==> config.mk <==
export PLATFORM = asap7
export DESIGN_NAME = clause_interval_collector
export DESIGN_NICKNAME = d
export VERILOG_FILES = /design/src/rtl/clause_interval_collector_pkg.sv /design/src/rtl/clause_interval_collector_bound_update.sv /design/src/rtl/clause_interval_collector.sv
export SDC_FILE = /design/constraint.sdc
export NUM_CORES = 1
export LEC_CHECK = 0
export BUFFER_PORTS_ARGS = -buffer_cell BUFx2_ASAP7_75t_R
export CAP_MARGIN = 20
export CORE_MARGIN = 0.75
export CORE_UTILIZATION = 52
export CORNER = BC
export DETAILED_ROUTE_END_ITERATION = 6
export PLACE_DENSITY = 0.81
export SYNTH_ARGS = -nofsm -noshare
export SYNTH_HDL_FRONTEND = slang
export SYNTH_HIERARCHICAL = 1
export SYNTH_MINIMUM_KEEP_SIZE = 0
export SYNTH_SLANG_ARGS = --single-unit
export TNS_END_PERCENT = 100
==> constraint.sdc <==
# times in ps, capacitances in fF
create_clock -name in_clk -period 385 [get_ports in_clk]
set_input_delay 19.25 -clock in_clk [delete_from_list [all_inputs] [get_ports in_clk]]
set_output_delay 19.25 -clock in_clk [all_outputs]
set_load 3 [all_outputs]
==> src/rtl/clause_interval_collector_pkg.sv <==
// Shared definitions for the clause interval collector: widths, FSM state
// encoding and the full-range bound constants used on every new variable.
// Ports: none (package).
package clause_interval_collector_pkg;

    localparam int MAXIMUM_BIT_WIDTH_OF_COEFFICIENT  = 8;
    localparam int MAXIMUM_BIT_WIDTH_OF_CLAUSE_COUNT = 4;

    localparam int W  = MAXIMUM_BIT_WIDTH_OF_COEFFICIENT;
    localparam int CW = MAXIMUM_BIT_WIDTH_OF_CLAUSE_COUNT;

    typedef enum logic [1:0] {
        ST_IDLE    = 2'd0,
        ST_COLLECT = 2'd1,
        ST_DONE    = 2'd2
    } state_t;

    // Widest interval representable in W signed bits.
    localparam logic signed [W-1:0] BOUND_MIN = {1'b1, {(W-1){1'b0}}};
    localparam logic signed [W-1:0] BOUND_MAX = {1'b0, {(W-1){1'b1}}};

endpackage

==> src/rtl/clause_interval_collector_bound_update.sv <==
// Purpose: narrows [lower, upper] by one reduced clause (+/-)y + b <= 0.
// Latency: purely combinational.
// Backpressure: none; the caller decides when the result is committed.
// Ports: i_lower/i_upper current bounds, i_bias/i_sign/i_active clause,
//        o_lower/o_upper narrowed bounds.
module clause_bound_update
    import clause_interval_collector_pkg::*;
(
    input  logic signed [W-1:0] i_lower,
    input  logic signed [W-1:0] i_upper,
    input  logic signed [W-1:0] i_bias,
    input  logic                i_sign,
    input  logic                i_active,
    output logic signed [W-1:0] o_lower,
    output logic signed [W-1:0] o_upper
);

    // -bias needs one extra bit so that bias = -2^(W-1) yields +2^(W-1),
    // which is never below any W-bit upper bound and so leaves it unchanged.
    logic signed [W:0] w_neg_bias;
    logic signed [W:0] w_upper_ext;

    assign w_neg_bias  = -$signed({i_bias[W-1], i_bias});
    assign w_upper_ext = $signed({i_upper[W-1], i_upper});

    always_comb begin
        o_lower = i_lower;
        o_upper = i_upper;
        if (i_active) begin
            if (i_sign) begin
                // +y + b <= 0  ->  y <= -b
                if (w_neg_bias < w_upper_ext) begin
                    o_upper = w_neg_bias[W-1:0];
                end
            end else begin
                // -y + b <= 0  ->  y >= b
                if (i_bias > i_lower) begin
                    o_lower = i_bias;
                end
            end
        end
    end

endmodule

==> src/rtl/clause_interval_collector.sv <==
// Purpose: intersects a stream of reduced clauses into one feasible interval for y.
// Latency: bounds update one cycle after each accept; done one cycle after the last accept.
// Backpressure: ready only in COLLECT; nothing is buffered, upstream holds the clause.
// Ports: in_clk/in_reset_n clock and async active-low reset; in_start begins a
//        new variable; in_clause_valid/out_clause_ready handshake carrying
//        in_bias/in_sign/in_active/in_last; results out_lower_bound,
//        out_upper_bound, out_feasible, out_done, out_active_count.
module clause_interval_collector
    import clause_interval_collector_pkg::*;
(
    input  logic                 in_clk,
    input  logic                 in_reset_n,
    input  logic                 in_start,
    input  logic                 in_clause_valid,
    output logic                 out_clause_ready,
    input  logic signed [W-1:0]  in_bias,
    input  logic                 in_sign,
    input  logic                 in_active,
    input  logic                 in_last,
    output logic signed [W-1:0]  out_lower_bound,
    output logic signed [W-1:0]  out_upper_bound,
    output logic                 out_feasible,
    output logic                 out_done,
    output logic [CW-1:0]        out_active_count
);

    state_t                r_state;
    state_t                w_state_next;
    logic signed [W-1:0]   r_lower;
    logic signed [W-1:0]   r_upper;
    logic                  r_feasible;
    logic                  r_done;
    logic [CW-1:0]         r_count;
    logic                  w_accept;
    logic signed [W-1:0]   w_next_lower;
    logic signed [W-1:0]   w_next_upper;

    // Ready decodes straight from the state register, so it carries no
    // combinational path from any input.
    assign out_clause_ready = (r_state == ST_COLLECT);

    // A clause coinciding with in_start belongs to the previous variable.
    assign w_accept = in_clause_valid && out_clause_ready && !in_start;

    clause_bound_update u_bound_update (
        .i_lower  (r_lower),
        .i_upper  (r_upper),
        .i_bias   (in_bias),
        .i_sign   (in_sign),
        .i_active (in_active),
        .o_lower  (w_next_lower),
        .o_upper  (w_next_upper)
    );

    always_ff @(posedge in_clk or negedge in_reset_n) begin
        if (!in_reset_n) begin
            r_state <= ST_IDLE;
        end else begin
            r_state <= w_state_next;
        end
    end

    always_comb begin
        w_state_next = r_state;
        if (in_start) begin
            w_state_next = ST_COLLECT;
        end else begin
            case (r_state)
                ST_COLLECT: if (w_accept && in_last) w_state_next = ST_DONE;
                default:    w_state_next = r_state;
            endcase
        end
    end

    always_ff @(posedge in_clk or negedge in_reset_n) begin
        if (!in_reset_n) begin
            r_lower    <= '0;
            r_upper    <= '0;
            r_feasible <= 1'b0;
            r_done     <= 1'b0;
            r_count    <= '0;
        end else if (in_start) begin
            r_lower    <= BOUND_MIN;
            r_upper    <= BOUND_MAX;
            r_feasible <= 1'b0;
            r_done     <= 1'b0;
            r_count    <= '0;
        end else if (w_accept) begin
            r_lower <= w_next_lower;
            r_upper <= w_next_upper;
            if (in_active && (r_count != {CW{1'b1}})) begin
                r_count <= r_count + CW'(1);
            end
            if (in_last) begin
                r_done     <= 1'b1;
                r_feasible <= (w_next_lower <= w_next_upper);
            end
        end
    end

    assign out_lower_bound  = r_lower;
    assign out_upper_bound  = r_upper;
    assign out_feasible     = r_feasible;
    assign out_done         = r_done;
    assign out_active_count = r_count;

endmodule

======== Yosys cells after proc, flatten, opt, wreduce, memory -nomap -nowiden ========
Cells that the tools add are included.
operators by class
  $add $sub $neg .......................... 2
  reductions and logical operators ........ 13
  eq/ne operators ......................... 2
  $lt $le $gt $ge ......................... 3
  mux-type cells .......................... 22
operator list
  kind                 number
  $mux 8               10
  $mux 4               3
  $reduce_bool 2->1    5
  $lt 9x8->1           1
  $neg 8->9            1
  $gt 8x8->1           1
  $le 8x8->1           1
  $mux 1               6
  $mux 2               3
  $reduce_and 2->1     3
  $add 4x1->4 const B  1
  $logic_and 1x1->1    4
  $ne 4x4->1 const B   1
  $eq 2x1->1 const B   1
  $logic_not 1->1      1
storage, ports and cells
  flip-flop bits (word level) ............. 24
  input port bits ......................... 15
  output and inout port bits .............. 23
  logic and storage cells ................. 48

======== Logic depth before layout (Yosys ltp) ========
Gate-level depths: netlist of run 1.
  depth after elaboration ................. 9
  gate-level depth with buffers ........... 15
  gate-level depth less buffers ........... 13

======== Hierarchy ========
The synthesis of run 1 kept the hierarchy.
modules (own cells, without submodules)
  module                     cells an instance  times used  seq. area each (um^2)  area an instance (um^2)
  clause_interval_collector  145                1           8.719                  19.421
  clause_bound_update        150                1           0.000                  14.915

======== Worst setup path after synthesis of run 1 ========
No wires, ideal clock.
  path kind ............................... reg2reg
  from .................................... register r_lower[5] (netlist: out_lower_bound[5])
  to ...................................... register r_feasible (netlist: out_feasible)
  clock period less this slack ............ 321.1 ps
  cell stages (with the launch flop) ...... 13
  setup time .............................. 14.7 ps
  setup slack ............................. 63.9 ps
  arrival ................................. 306.4 ps
  data required time ...................... 370.3 ps
  cell sequence ........................... DFFASRHQNx1 > INVx1 > NOR2x1 > OR4x1 > AO21x1 > AND2x2 > BUFx2 > AND4x1 > OR4x1 > XNOR2x2 > OA211x2 > AND5x1 > OA31x2
between the ends
  word-level cells in the longest chain between the ends .. 8
RTL lines
  item                    line                                          source
  start, declared         clause_interval_collector.sv:29               logic signed [W-1:0] r_lower;
  start signal, assigned  clause_interval_collector.sv:89               r_lower <= w_next_lower;
  $gt 8x8->1              clause_interval_collector_bound_update.sv:37  if (i_bias > i_lower) begin
  $mux 8                  clause_interval_collector_bound_update.sv:37
  $mux 8                  clause_interval_collector_bound_update.sv:30  if (i_sign) begin
  $mux 8                  clause_interval_collector_bound_update.sv:29  if (i_active) begin
  net w_next_lower[6]     clause_interval_collector.sv:35               logic signed [W-1:0] w_next_lower;
  $le 8x8->1              clause_interval_collector.sv:96               r_feasible <= (w_next_lower <= w_next_upper);
  $mux 1                  clause_interval_collector.sv:94               if (in_last) begin
  $mux 1                  clause_interval_collector.sv:88               end else if (w_accept) begin
  $mux 1                  clause_interval_collector.sv:82               end else if (in_start) begin
  end signal, assigned    clause_interval_collector.sv:96
  end, declared           clause_interval_collector.sv:31               logic r_feasible;
The timed path passes the listed nets, and every way through them passes these cells. The select of a mux whose other input is x is not followed.
A chain may end at the register's enable or synchronous reset.

======== Worst setup path in the final report of run 1 ========
  from .................................... register r_upper[5] (netlist: out_upper_bound[5])
  to ...................................... register r_feasible (netlist: out_feasible)
between the ends
  word-level cells in the longest chain between the ends .. 8
RTL lines
  item                    line                                          source
  start, declared         clause_interval_collector.sv:30               logic signed [W-1:0] r_upper;
  start signal, assigned  clause_interval_collector.sv:90               r_upper <= w_next_upper;
  $lt 9x8->1              clause_interval_collector_bound_update.sv:32  if (w_neg_bias < w_upper_ext) begin
  $mux 8                  clause_interval_collector_bound_update.sv:32
  $mux 8                  clause_interval_collector_bound_update.sv:30
  $mux 8 *                clause_interval_collector_bound_update.sv:29
  net w_next_upper[5]     clause_interval_collector.sv:36               logic signed [W-1:0] w_next_upper;
  $le 8x8->1 *            clause_interval_collector.sv:96
  $mux 1 *                clause_interval_collector.sv:94
  $mux 1 *                clause_interval_collector.sv:88
  $mux 1 *                clause_interval_collector.sv:82
Mark *: on every way through the listed nets, which the timed path passes. The rest lies on a longest branch. The select of a mux whose other input is x is not followed.

==> results by group, run 1 <==
Synthesis
  • XOR/XNOR Fraction of Synth Area: 5.61%
  • Adder-cell area share of the yosys netlist: 0.382%
  • Yosys warns: 33
  • Post-synth cell types: 41
  • Mapped Cells: 295
  • Top-area cell type share of the netlist area: 25.4%
  • Main synth FF type: DFFASRHQNx1
  • Largest family of logic cells by synthesized area: simple AND/OR/NAND/NOR gates
  • Synthesized flop and latch total: 23
  • Ranking of synthesized cells by area: DFFASRHQNx1 (25%), OA211x2 (6.5%), INVx1 (6.1%), AND2x2 (5.9%), AO21x1 (5.1%)
  • Post-synthesis sequential area ratio: 25.4%
  • Async SR Flop Fraction: 100%
  • Post-synth top area cell: DFFASRHQNx1
  • Post-Syn Area per Cell: between 0.1 and 0.15 µm²
  • Compound-Gate Fraction of Synth Area: 26.6%
  • Simple-gate share of the synthesized area: about 30%
  • Post-Syn Area: ~34 µm²

Floorplanning
  • Die height: 9.63 µm
  • Cell Rows: 29
  • Die width: 9.63 µm
  • IO Pins: 38
  • Die area: 92.6 µm²
  • Initial Utilization: 54.1%
  • Core Box Area: 63.4 µm²

Clock network
  • CTS HTree Levels: 1
  • Clock Sinks: 23
  • CTS tree: built
  • CTS Root Cell: BUFx2
  • Clk Latency, worst-skew pair: 35 ps
  • Reg clk slew, reported paths: 28 ps
  • Deepest clock path buffer count: 2
  • Cts bufs inserted: 3

Worst setup path
  • Reg2reg start: out_upper_bound[5]$_DFFE_PN0P_
  • Reg2reg path depth: 12
  • Crit path launch type: flip-flop
  • Crit Path Class: reg2reg
  • R2R Setup Slk: 43 ps
  • Critical Path AT: about 370 ps
  • Crit-path max FO: 16
  • R2R Path End: out_feasible$_DFFE_PN0P_
  • CP required: between 400 and 500 ps
  • CP Capture Type: flip-flop

Flow run
  • # Max-Cap Violations: 0

Timing
  • Rel. slew slack: 70.5%
  • Final slew viol count: 0
  • Final worst-path cycle share: 88.8%
  • RSZ-0062 raised after global routing: false
  • Post-route minimum period: approximately 340 ps
  • Hold WS: 1.44 ps
  • Fmax: 2920 MHz
  • Setup violations, final: 0
  • Slew at the pin with the worst max-slew slack: 94.4 ps
  • TNS Setup: 0 ps
  • Setup ws final: ~43 ps
  • Setup Skew: between 2 and 3 ps
  • Hold Violations, Final: 0

Placed design
  • Placer Congestion: roughly 0.6
  • Post-Place Worst Slack: 31.2 ps
  • Post-detail-place hpwl: 558 µm
  • IO buf count: 37

Route
  • DR pass1 iterations: 4
  • Via density: 7.11
  • Avg WL per Cell: 1.76 µm
  • Total Routed Length: 706 µm
  • DRC errors left: 0
  • Vias: roughly 2900
  • Initial DRC Count: 64
  • ANT nets after route: 0

Power and ir drop
  • Maximum vdd drop: 0.00205 V
  • Leakage: 22.7 nW
  • Power Dens Cells: ~7600 nW/µm²

GRT
  • Overflow after GRT: 0
  • Vias in the first global route: 2573
  • GRT Util Overall: approximately a tenth
  • Largest net degree at the start of global routing: 26
  • First-pass GRT wire length: 1.13 mm

Final layout
  • Ratio of cells with drive above 1 in the final layout: 37.5%
  • P&R area growth vs syn: 11.9%
  • Most frequent cells in the layout: INVx1 (48), BUFx2 (43), AND2x2 (23), DFFASRHQNx1 (23), TIEHIx1 (23)
  • Ant. Diodes: 0
  • Commonest non-fill, non-tap cell in the layout: INVx1
  • Nets: between 300 and 400

Status
  • Status: finished, final reports clean

Worst hold path
  • HP Class: in2async
==> routing by layer <==
layer | track usage [%] | routed length [µm]
M6 | 0 | 0
M4 | 2.13 | 77
M5 | 1.80 | 24
M3 | 21.0 | 365
M2 | 20.8 | 239
M7 | 0 | 0
==> logic make-up (layout without fill, tap and decap cells) <==
group                      Yosys count  in the layout
AOI/OAI and AO/OA                   79             79
xor gates and xnor gates            12             12
adders and majority gates            1              1
buffers and inverters               69             96
DFF                                 23             23
other                                1             23
and+or+nand+nor                    110            110
==> worst max-delay path, stage by stage (launching register included) <==
cell and delay, ps:
DFFASRHQNx1 43, INVx1 23, XOR2x2 33, INVx1 6, OR3x1 21, AOI221x1 11
AO21x1 51, NOR2x1 20, AO21x1 26, XNOR2x2 23, OA211x2 21, AND5x1 29
OA31x2 22
==> area by class of cell <==
class	count	area [µm²]
fillers	360	25.0
repair buffers	43	3.19
tie cells	23	1.01
flip-flops and latches	23	8.72
clock buffers	4	0.292
multi-input cells	202	21.4
inverters	49	2.17
well taps	58	1.69
==> cell usage after synthesis, drive strengths merged, types with 3 or more instances <==
library cell / n
INV: 49
AND2: 23
DFFASRHQN: 23
AO21: 22
BUF: 20
OA211: 19
OR3: 19
NAND2: 18
AND4: 15
NOR2: 15
OA21: 13
OR4: 11
XNOR2: 9
AND3: 7
AOI21: 6
OAI21: 6
XOR2: 3
==> worst max-delay path by stage <==
stage	startpoint	endpoint	slack, ps	cells after the start
after floorplan	out_lower_bound[5]$_DFFE_PN0P_	out_feasible$_DFFE_PN0P_	64	12
after global placement	in_bias[1]	out_feasible$_DFFE_PN0P_	35	13
after detailed placement	in_bias[1]	out_feasible$_DFFE_PN0P_	31	13
after CTS	out_upper_bound[5]$_DFFE_PN0P_	out_feasible$_DFFE_PN0P_	44	12
after global routing	out_upper_bound[5]$_DFFE_PN0P_	out_feasible$_DFFE_PN0P_	33	12
final	out_upper_bound[5]$_DFFE_PN0P_	out_feasible$_DFFE_PN0P_	43	12
==> where the power goes <==
group | switching (W) | internal (W) | leakage (nW)
Clock | 0.0000261 | 0.0000140 | 0.174
Sequential | 0.00000464 | 0.0000772 | 2.62
Combinational | 0.0000906 | 0.0000785 | 19.9
Total | 0.000121 | 0.000170 | 22.7
==> what timing repair did <==
action / in CTS / in global routing
setup endpoints to repair: 0 / 0
hold endpoints to repair: 25 / 0
hold buffers: 2 / 0
setup buffers: 0 / 0
gates resized for setup: 0 / 0
==> per-stage QoR <==
stage	instance area, µm²	instances	total power [W]	util [%]
3_3_place_gp	38.0	396	0.000250	59.9
5_1_grt	38.4	402	0.000301	60.6
4_1_cts	38.4	402	0.000291	60.6
2_1_floorplan	35.3	317	0.000230	-
6_report	38.4	402	0.000291	60.6
3_5_place_dp	38.0	396	0.000252	59.9
==> sequential cells by signal, indices dropped and copies added, names as in the netlist <==
register,count
out_lower_bound,8
out_upper_bound,8
out_active_count,4
r_state,2
out_feasible,1
No activity file was read; power rests on OpenSTA's default activity.
==> run 2: changes to the inputs <==
--- a/config.mk
+++ b/config.mk
@@ -10,8 +10,9 @@
 export CORE_MARGIN = 0.75
 export CORE_UTILIZATION = 52
 export CORNER = BC
+export CTS_BUF_LIST = BUFx8_ASAP7_75t_R
 export DETAILED_ROUTE_END_ITERATION = 6
-export PLACE_DENSITY = 0.81
+export PLACE_DENSITY = 0.71
 export SYNTH_ARGS = -nofsm -noshare
 export SYNTH_HDL_FRONTEND = slang
 export SYNTH_HIERARCHICAL = 1
==> run 2 against run 1 <==
Net effect: critical path type unchanged; sequential cell count stayed put; final cell count is 0.25% lower; highest routed layer unchanged; combinational power hardly changed; largest power group unchanged; setup slack better by 9.2 ps; cell area is 0.57% higher; clock-buffer cell count is 1 lower; critical endpoint unchanged.
==> results by group, run 2 (synthesized netlist as in run 1, its figures left out) <==
Status
  • Status: finished, final reports clean

Route
  • DRC errors left: 0
  • ANT nets after route: 0
  • DR pass1 iterations: 4
  • Total Routed Length: 724 µm
  • Avg WL per Cell: around 1.8 µm
  • Initial DRC Count: 74
  • Via density: between 7 and 8
  • Vias: ~2800

Timing
  • Hold Violations, Final: 0
  • Setup Skew: approximately 2.2 ps
  • Setup violations, final: 0
  • Fmax: 3000 MHz
  • Post-route minimum period: 333 ps
  • TNS Setup: 0 ps
  • Rel. slew slack: roughly three quarters
  • RSZ-0062 raised after global routing: false
  • Slew at the pin with the worst max-slew slack: between 70 and 80 ps
  • Final slew viol count: 0
  • Final worst-path cycle share: 86.4%

GRT
  • Largest net degree at the start of global routing: 26
  • Vias in the first global route: roughly 2500
  • Overflow after GRT: 0
  • GRT Util Overall: 10.1%
  • First-pass GRT wire length: 1.18 mm

Floorplanning
  • IO Pins: 38
  • Die area: ~93 µm²
  • Die width: 9.63 µm
  • Cell Rows: 29
  • Core Box Area: 63.4 µm²
  • Die height: between 9 and 10 µm
  • Initial Utilization: 54.1%

Clock network
  • Post-cts gate resize count: 0
  • Reg clk slew, reported paths: around 14 ps
  • Post-cts hold buffer count: 1
  • CTS tree: built
  • CTS Root Cell: BUFx8
  • Deepest clock path buffer count: 2
  • Cts bufs inserted: 3
  • # Post-CTS Setup Buffers: 0
  • Clk Latency, worst-skew pair: between 30 and 40 ps
  • Clock Sinks: 23
  • CTS HTree Levels: 1

Worst setup path
  • CP delay by family, top: compound AO/OA/AOI/OAI gates
  • Worst-path cell chain: INVx1 > XOR2x2 > INVx1 > OR3x1 > AOI221x1 > AO21x1 > NOR2x1 > AO21x1 > XNOR2x2 > OA211x2 > AND5x1 > OA31x2
  • R2R Path End: out_feasible$_DFFE_PN0P_
  • Crit-path max FO: 11
  • Crit. Startpoint: out_upper_bound[5]$_DFFE_PN0P_
  • Crit Path Class: reg2reg
  • Crit. path cell count: 12
  • Critical Path AT: around 350 ps
  • R2R Setup Slk: 52 ps
  • Reg2reg start: out_upper_bound[5]$_DFFE_PN0P_
  • Reg2reg path depth: 12
  • CP bufs+invs: 2
  • Crit path launch type: flip-flop
  • Crit path max-delay cell type: AO21x1
  • CP Capture Type: flip-flop
  • Worst Setup EP: out_feasible$_DFFE_PN0P_
  • Max stage delay on crit path: 42 ps
  • CP required: 407 ps

Final layout
  • P&R area growth vs syn: 12.6%
  • Post-route cell area: between 30 and 40 µm²
  • Ratio of cells with drive above 1 in the final layout: 37.3%
  • Nets: 359
  • Most frequent cells in the layout: INVx1 (48), BUFx2 (38), AND2x2 (23), DFFASRHQNx1 (23), TIEHIx1 (23)
  • Commonest non-fill, non-tap cell in the layout: INVx1
  • Ant. Diodes: 0
  • Fin cells: 401
  • Filler cells: 372

Placed design
  • Post-detail-place hpwl: 567 µm
  • Placed Instances: around 400
  • IO buf count: 37
  • Placer Congestion: 0.571
  • Post-DP Area: 38.0 µm²

Flow run
  • # Max-Cap Violations: 0

Power and ir drop
  • Maximum vdd drop: 0.00282 V
  • Leakage: ~23 nW
  • Power Dens Cells: 8220 nW/µm²

Worst hold path
  • HP Class: in2reg
-- run 2: cell count changes in the layout (fill, tap and decap cells not counted) --
| cell | change |
|---|---|
| BUFx2 | -5 |
| BUFx8 | +3 |
| INVx2 | +1 |
-- run 2: final cells by class --
cell class	instances	area (µm²)	area share (%)
repair buffers	42	3.12	8.07
flip-flops and latches	23	8.72	22.6
tie cells	23	1.01	2.60
clock inverters	1	0.0583	0.151
well taps	58	1.69	4.38
clock buffers	3	0.525	1.36
multi-input cells	202	21.4	55.3
inverters	49	2.17	5.62
-- run 2: stage by stage --
| stage | setup WS [ps] | total power, W | hold slack, ps | util, % |
|---|---|---|---|---|
| floorplan | 63.9 | 0.000230 | 2.35 | - |
| global placement | 44.0 | 0.000252 | 31.4 | 59.9 |
| detailed placement | 40.6 | 0.000252 | 32.0 | 59.9 |
| CTS | 54.9 | 0.000317 | 2.33 | 60.9 |
| global route | 41.5 | 0.000329 | 2.81 | 60.9 |
| finish | 52.2 | 0.000318 | 1.57 | 60.9 |
-- run 2: how the worst min path moves through the flow --
stage / cells after the start / slack [ps] / start / end
after floorplan: 0 / 2 / in_reset_n / out_active_count[0]$_DFFE_PN0P_
after global placement: 1 / 31 / in_reset_n / out_active_count[3]$_DFFE_PN0P_
after detailed placement: 1 / 32 / in_reset_n / out_active_count[3]$_DFFE_PN0P_
after CTS: 2 / 2 / in_start / out_active_count[3]$_DFFE_PN0P_
after global routing: 2 / 3 / in_start / out_active_count[3]$_DFFE_PN0P_
final: 2 / 2 / in_start / out_active_count[3]$_DFFE_PN0P_
-- run 2: worst reg2reg max path: cells and delay by family (launching register included) --
kind | cells | stage delay (ps)
DFF | 1 | 39
AOI/OAI and AO/OA | 5 | 124
and+or+nand+nor | 3 | 70
xor gates and xnor gates | 2 | 59
buffers and inverters | 2 | 29
-- run 2: metal layers --
| metal | routed length, µm | up-vias | GRT usage, % |
|---|---|---|---|
| M7 | 0 | - | 0 |
| M3 | 360 | 210 | 20.2 |
| M6 | 0 | 0 | 0 |
| M5 | 18 | 0 | 1.42 |
| M2 | 270 | 1494 | 25.0 |
| M4 | 75 | 30 | 2.09 |
| M1 | - | 1089 | - |
-- run 2: power by group --
| part | internal [W] | switching (W) |
|---|---|---|
| Sequential | 0.0000778 | 0.00000463 |
| Clock | 0.0000363 | 0.0000292 |
| Combinational | 0.0000783 | 0.0000916 |
| Total | 0.000192 | 0.000125 |
==> run 3: changes to the inputs <==
--- a/config.mk
+++ b/config.mk
@@ -5,6 +5,7 @@
 export SDC_FILE = /design/constraint.sdc
 export NUM_CORES = 1
 export LEC_CHECK = 0
+export ABC_AREA = 1
 export BUFFER_PORTS_ARGS = -buffer_cell BUFx2_ASAP7_75t_R
 export CAP_MARGIN = 20
 export CORE_MARGIN = 0.75
@@ -12,7 +13,7 @@
 export CORNER = BC
 export CTS_BUF_LIST = BUFx8_ASAP7_75t_R
 export DETAILED_ROUTE_END_ITERATION = 6
-export PLACE_DENSITY = 0.71
+export PLACE_DENSITY = 0.7
 export SYNTH_ARGS = -nofsm -noshare
 export SYNTH_HDL_FRONTEND = slang
 export SYNTH_HIERARCHICAL = 1
==> run 3 against run 2 <==
Net effect: non-clock buffer count decreased by 4; register-to-register slack better by 6 ps; total power down 1.5%; clock power is essentially flat; die area up 13%; cell area up 15%; clock-buffer cell count did not move; synthesized cell count up 16%; first-iteration DRC count decreased by 49%; maximum frequency up 1.8%; clock skew shrank 0.076 ps; final cell count grew 14%.
==> results by group, run 3 <==
Synthesis
  • Main synth FF type: DFFASRHQNx1
  • Top post-synthesis cells by count: NAND2x1 (54), INVx1 (50), NOR2x1 (34)
  • Yosys warns: 33
  • Post-Syn Area per Cell: 0.116 µm²
  • Post-synthesis sequential area ratio: 22.1%
  • Post-synth cell types: 37
  • Mapped Cells: 342
  • Top-area cell type share of the netlist area: 22.1%
  • Count leader, synth: NAND2x1
  • Async SR Flop Fraction: 100%
  • Ranking of synthesized cells by area: DFFASRHQNx1 (22%), NAND2x1 (12%), OAI21x1 (8.9%), NOR2x1 (7.5%), AO21x1 (5.5%)
  • Synthesized flop and latch total: 23
  • Post-synth top area cell: DFFASRHQNx1
  • Post-Syn Area: 39.5 µm²

Route
  • Initial DRC Count: 38
  • Vias: 2859
  • DR pass1 iterations: 2
  • Avg WL per Cell: 1.65 µm
  • Total Routed Length: 755 µm
  • Via density: 6.24
  • ANT nets after route: 0
  • DRC errors left: 0

Clock network
  • Reg clk slew, reported paths: 13 ps
  • Deepest clock path buffer count: 2
  • Clock Sinks: 23
  • CTS Root Cell: BUFx8
  • CTS HTree Levels: 1
  • Post-cts gate resize count: 0
  • Cts bufs inserted: 3
  • Clk Latency, worst-skew pair: 35 ps
  • CTS tree: built

Worst setup path
  • Crit-path max FO: 8
  • Worst-path cell chain: INVx1 > INVx1 > NOR2x1 > OAI21x1 > NAND2x1 > AND2x2 > NOR2x1 > OAI21x1 > NOR2x1 > OAI21x1 > NAND3x1 > NAND2x2 > XNOR2x2 > NAND2x1 > NOR2x1 > NAND2x1 > NAND2x1 > AOI21x1
  • CP Capture Type: flip-flop
  • CP required: ~400 ps
  • CP bufs+invs: 2
  • Critical Path AT: between 300 and 400 ps
  • Reg2reg path depth: 18
  • CP delay by family, top: simple AND/OR/NAND/NOR gates
  • Crit path max-delay cell type: DFFASRHQNx1
  • Max stage delay on crit path: 40 ps
  • Crit path launch type: flip-flop
  • Crit. path cell count: 18
  • Crit Path Class: reg2reg

GRT
  • GRT Util Overall: under 10%
  • Vias in the first global route: 2659
  • Largest net degree at the start of global routing: 24
  • Overflow after GRT: 0
  • First-pass GRT wire length: 1.23 mm

Timing
  • Slew at the pin with the worst max-slew slack: just over 100 ps
  • Setup Skew: 2.14 ps
  • Post-route minimum period: 327 ps
  • Rel. slew slack: 68.5%
  • Final slew viol count: 0
  • Hold Violations, Final: 0
  • Setup ws final: 58.0 ps
  • Final worst-path cycle share: approximately 85%
  • TNS Setup: 0 ps
  • RSZ-0062 raised after global routing: false
  • Fmax: 3060 MHz
  • Setup violations, final: 0

Placed design
  • Placer Congestion: 0.582
  • IO buf count: 37
  • Post-Place Worst Slack: around 48 ps
  • Post-detail-place hpwl: 618 µm

Flow run
  • # Max-Cap Violations: 0

Floorplanning
  • Die height: about 10 µm
  • Die area: 104 µm²
  • Core Box Area: 75.1 µm²
  • Initial Utilization: 52.6%
  • Die width: about 10 µm
  • Cell Rows: 32
  • IO Pins: 38

Final layout
  • P&R area growth vs syn: 12.2%
  • Multi-input gate area: 26.3 µm²
  • Filler cells: 456
  • Commonest non-fill, non-tap cell in the layout: NAND2x1
  • Ant. Diodes: 0
  • Ratio of cells with drive above 1 in the final layout: between 20% and 30%
  • Sequential cell area: 8.72 µm²
  • Nets: 410
  • Most frequent cells in the layout: NAND2x1 (54), INVx1 (51), BUFx2 (38), NOR2x1 (34), OAI21x1 (30)

Power and ir drop
  • Maximum vdd drop: 0.00246 V
  • Leakage: between 20 and 30 nW
  • Power Dens Cells: 7060 nW/µm²

Status
  • Status: finished, final reports clean

Worst hold path
  • HP Class: in2async
[run 3: cell count changes after synthesis, sizes merged, moves of 10 or more]
cell / change
AND2: -15
AND4: -14
AO21: +13
INV: +14
NAND2: +46
NAND3: +10
NOR2: +22
OA21: -11
OA211: -18
OAI21: +24
OR3: -12
OR4: -11
[run 3: report_power, final]
part,total [W],switching [W],internal [W]
registers,0.0000792,0.00000506,0.0000741
logic,0.000169,0.000105,0.0000637
clock network,0.0000653,0.0000292,0.0000361
total,0.000313,0.000139,0.000174
[run 3: final cells by class]
class                           count  area share (%)
Clock buffer                        3            1.18
Clock inverter                      1          0.0986
Inverter                           63            6.97
Multi-Input combinational cell    243            59.4
Sequential cell                    23            19.7
Tap cell                           64            4.21
Tie cell                           23            2.27
Timing Repair Buffer               38            6.24
[run 3: cells by family (layout without fill, tap and decap cells)]
logic type / after synthesis / in the layout / share of synthesized area [%]
AND/OR/NAND/NOR: 146 / 146 / 38.8
AO/OA/AOI/OAI: 84 / 84 / 22.6
buffers and inverters: 75 / 105 / 11.2
flip-flops: 23 / 23 / 22.1
XOR/XNOR: 13 / 13 / 5.27
other: 1 / 23 / 0.111
[run 3: routing by layer]
metal / part of all wire [%] / global-route usage (%) / wire, µm
M2: 42 / 22.9 / 318
M3: 50 / 19.4 / 375
M4: 6.0 / 1.64 / 45
M5: 2.1 / 1.50 / 16
M6: 0 / 0 / 0
M7: 0 / 0 / 0
[run 3: worst paths after layout]
check / slack [ps] / start / endpoint
setup / recovery: 58 / out_upper_bound[0]$_DFFE_PN0P_ / out_feasible$_DFFE_PN0P_
hold / removal: 5 / in_reset_n / out_active_count[0]$_DFFE_PN0P_
setup reg to reg: 58 / out_upper_bound[0]$_DFFE_PN0P_ / out_feasible$_DFFE_PN0P_
hold reg to reg: 49 / out_feasible$_DFFE_PN0P_ / out_feasible$_DFFE_PN0P_
max in group asynchronous: 365 / in_reset_n / out_lower_bound[7]$_DFFE_PN0P_
min in group in_clk: 13 / in_last / r_state[1]$_DFFE_PN0P_
[run 3: what timing repair did]
action | 4_1_cts | 5_1_grt
setup buffers | 0 | 0
hold buffers | 1 | 0
hold endpoints to repair | 23 | 0
[run 3: stage by stage]
stage | area [µm²] | util (%) | power [W] | instances | hold WS (ps)
3_5_place_dp | 43.7 | 58.2 | 0.000250 | 453 | 32.1
6_report | 44.4 | 59.1 | 0.000313 | 458 | 5.30
5_1_grt | 44.4 | 59.1 | 0.000325 | 458 | 7.08
4_1_cts | 44.4 | 59.1 | 0.000315 | 458 | 6.57
3_3_place_gp | 43.7 | 58.2 | 0.000248 | 453 | 31.5
2_1_floorplan | 40.5 | - | 0.000229 | 364 | 2.35
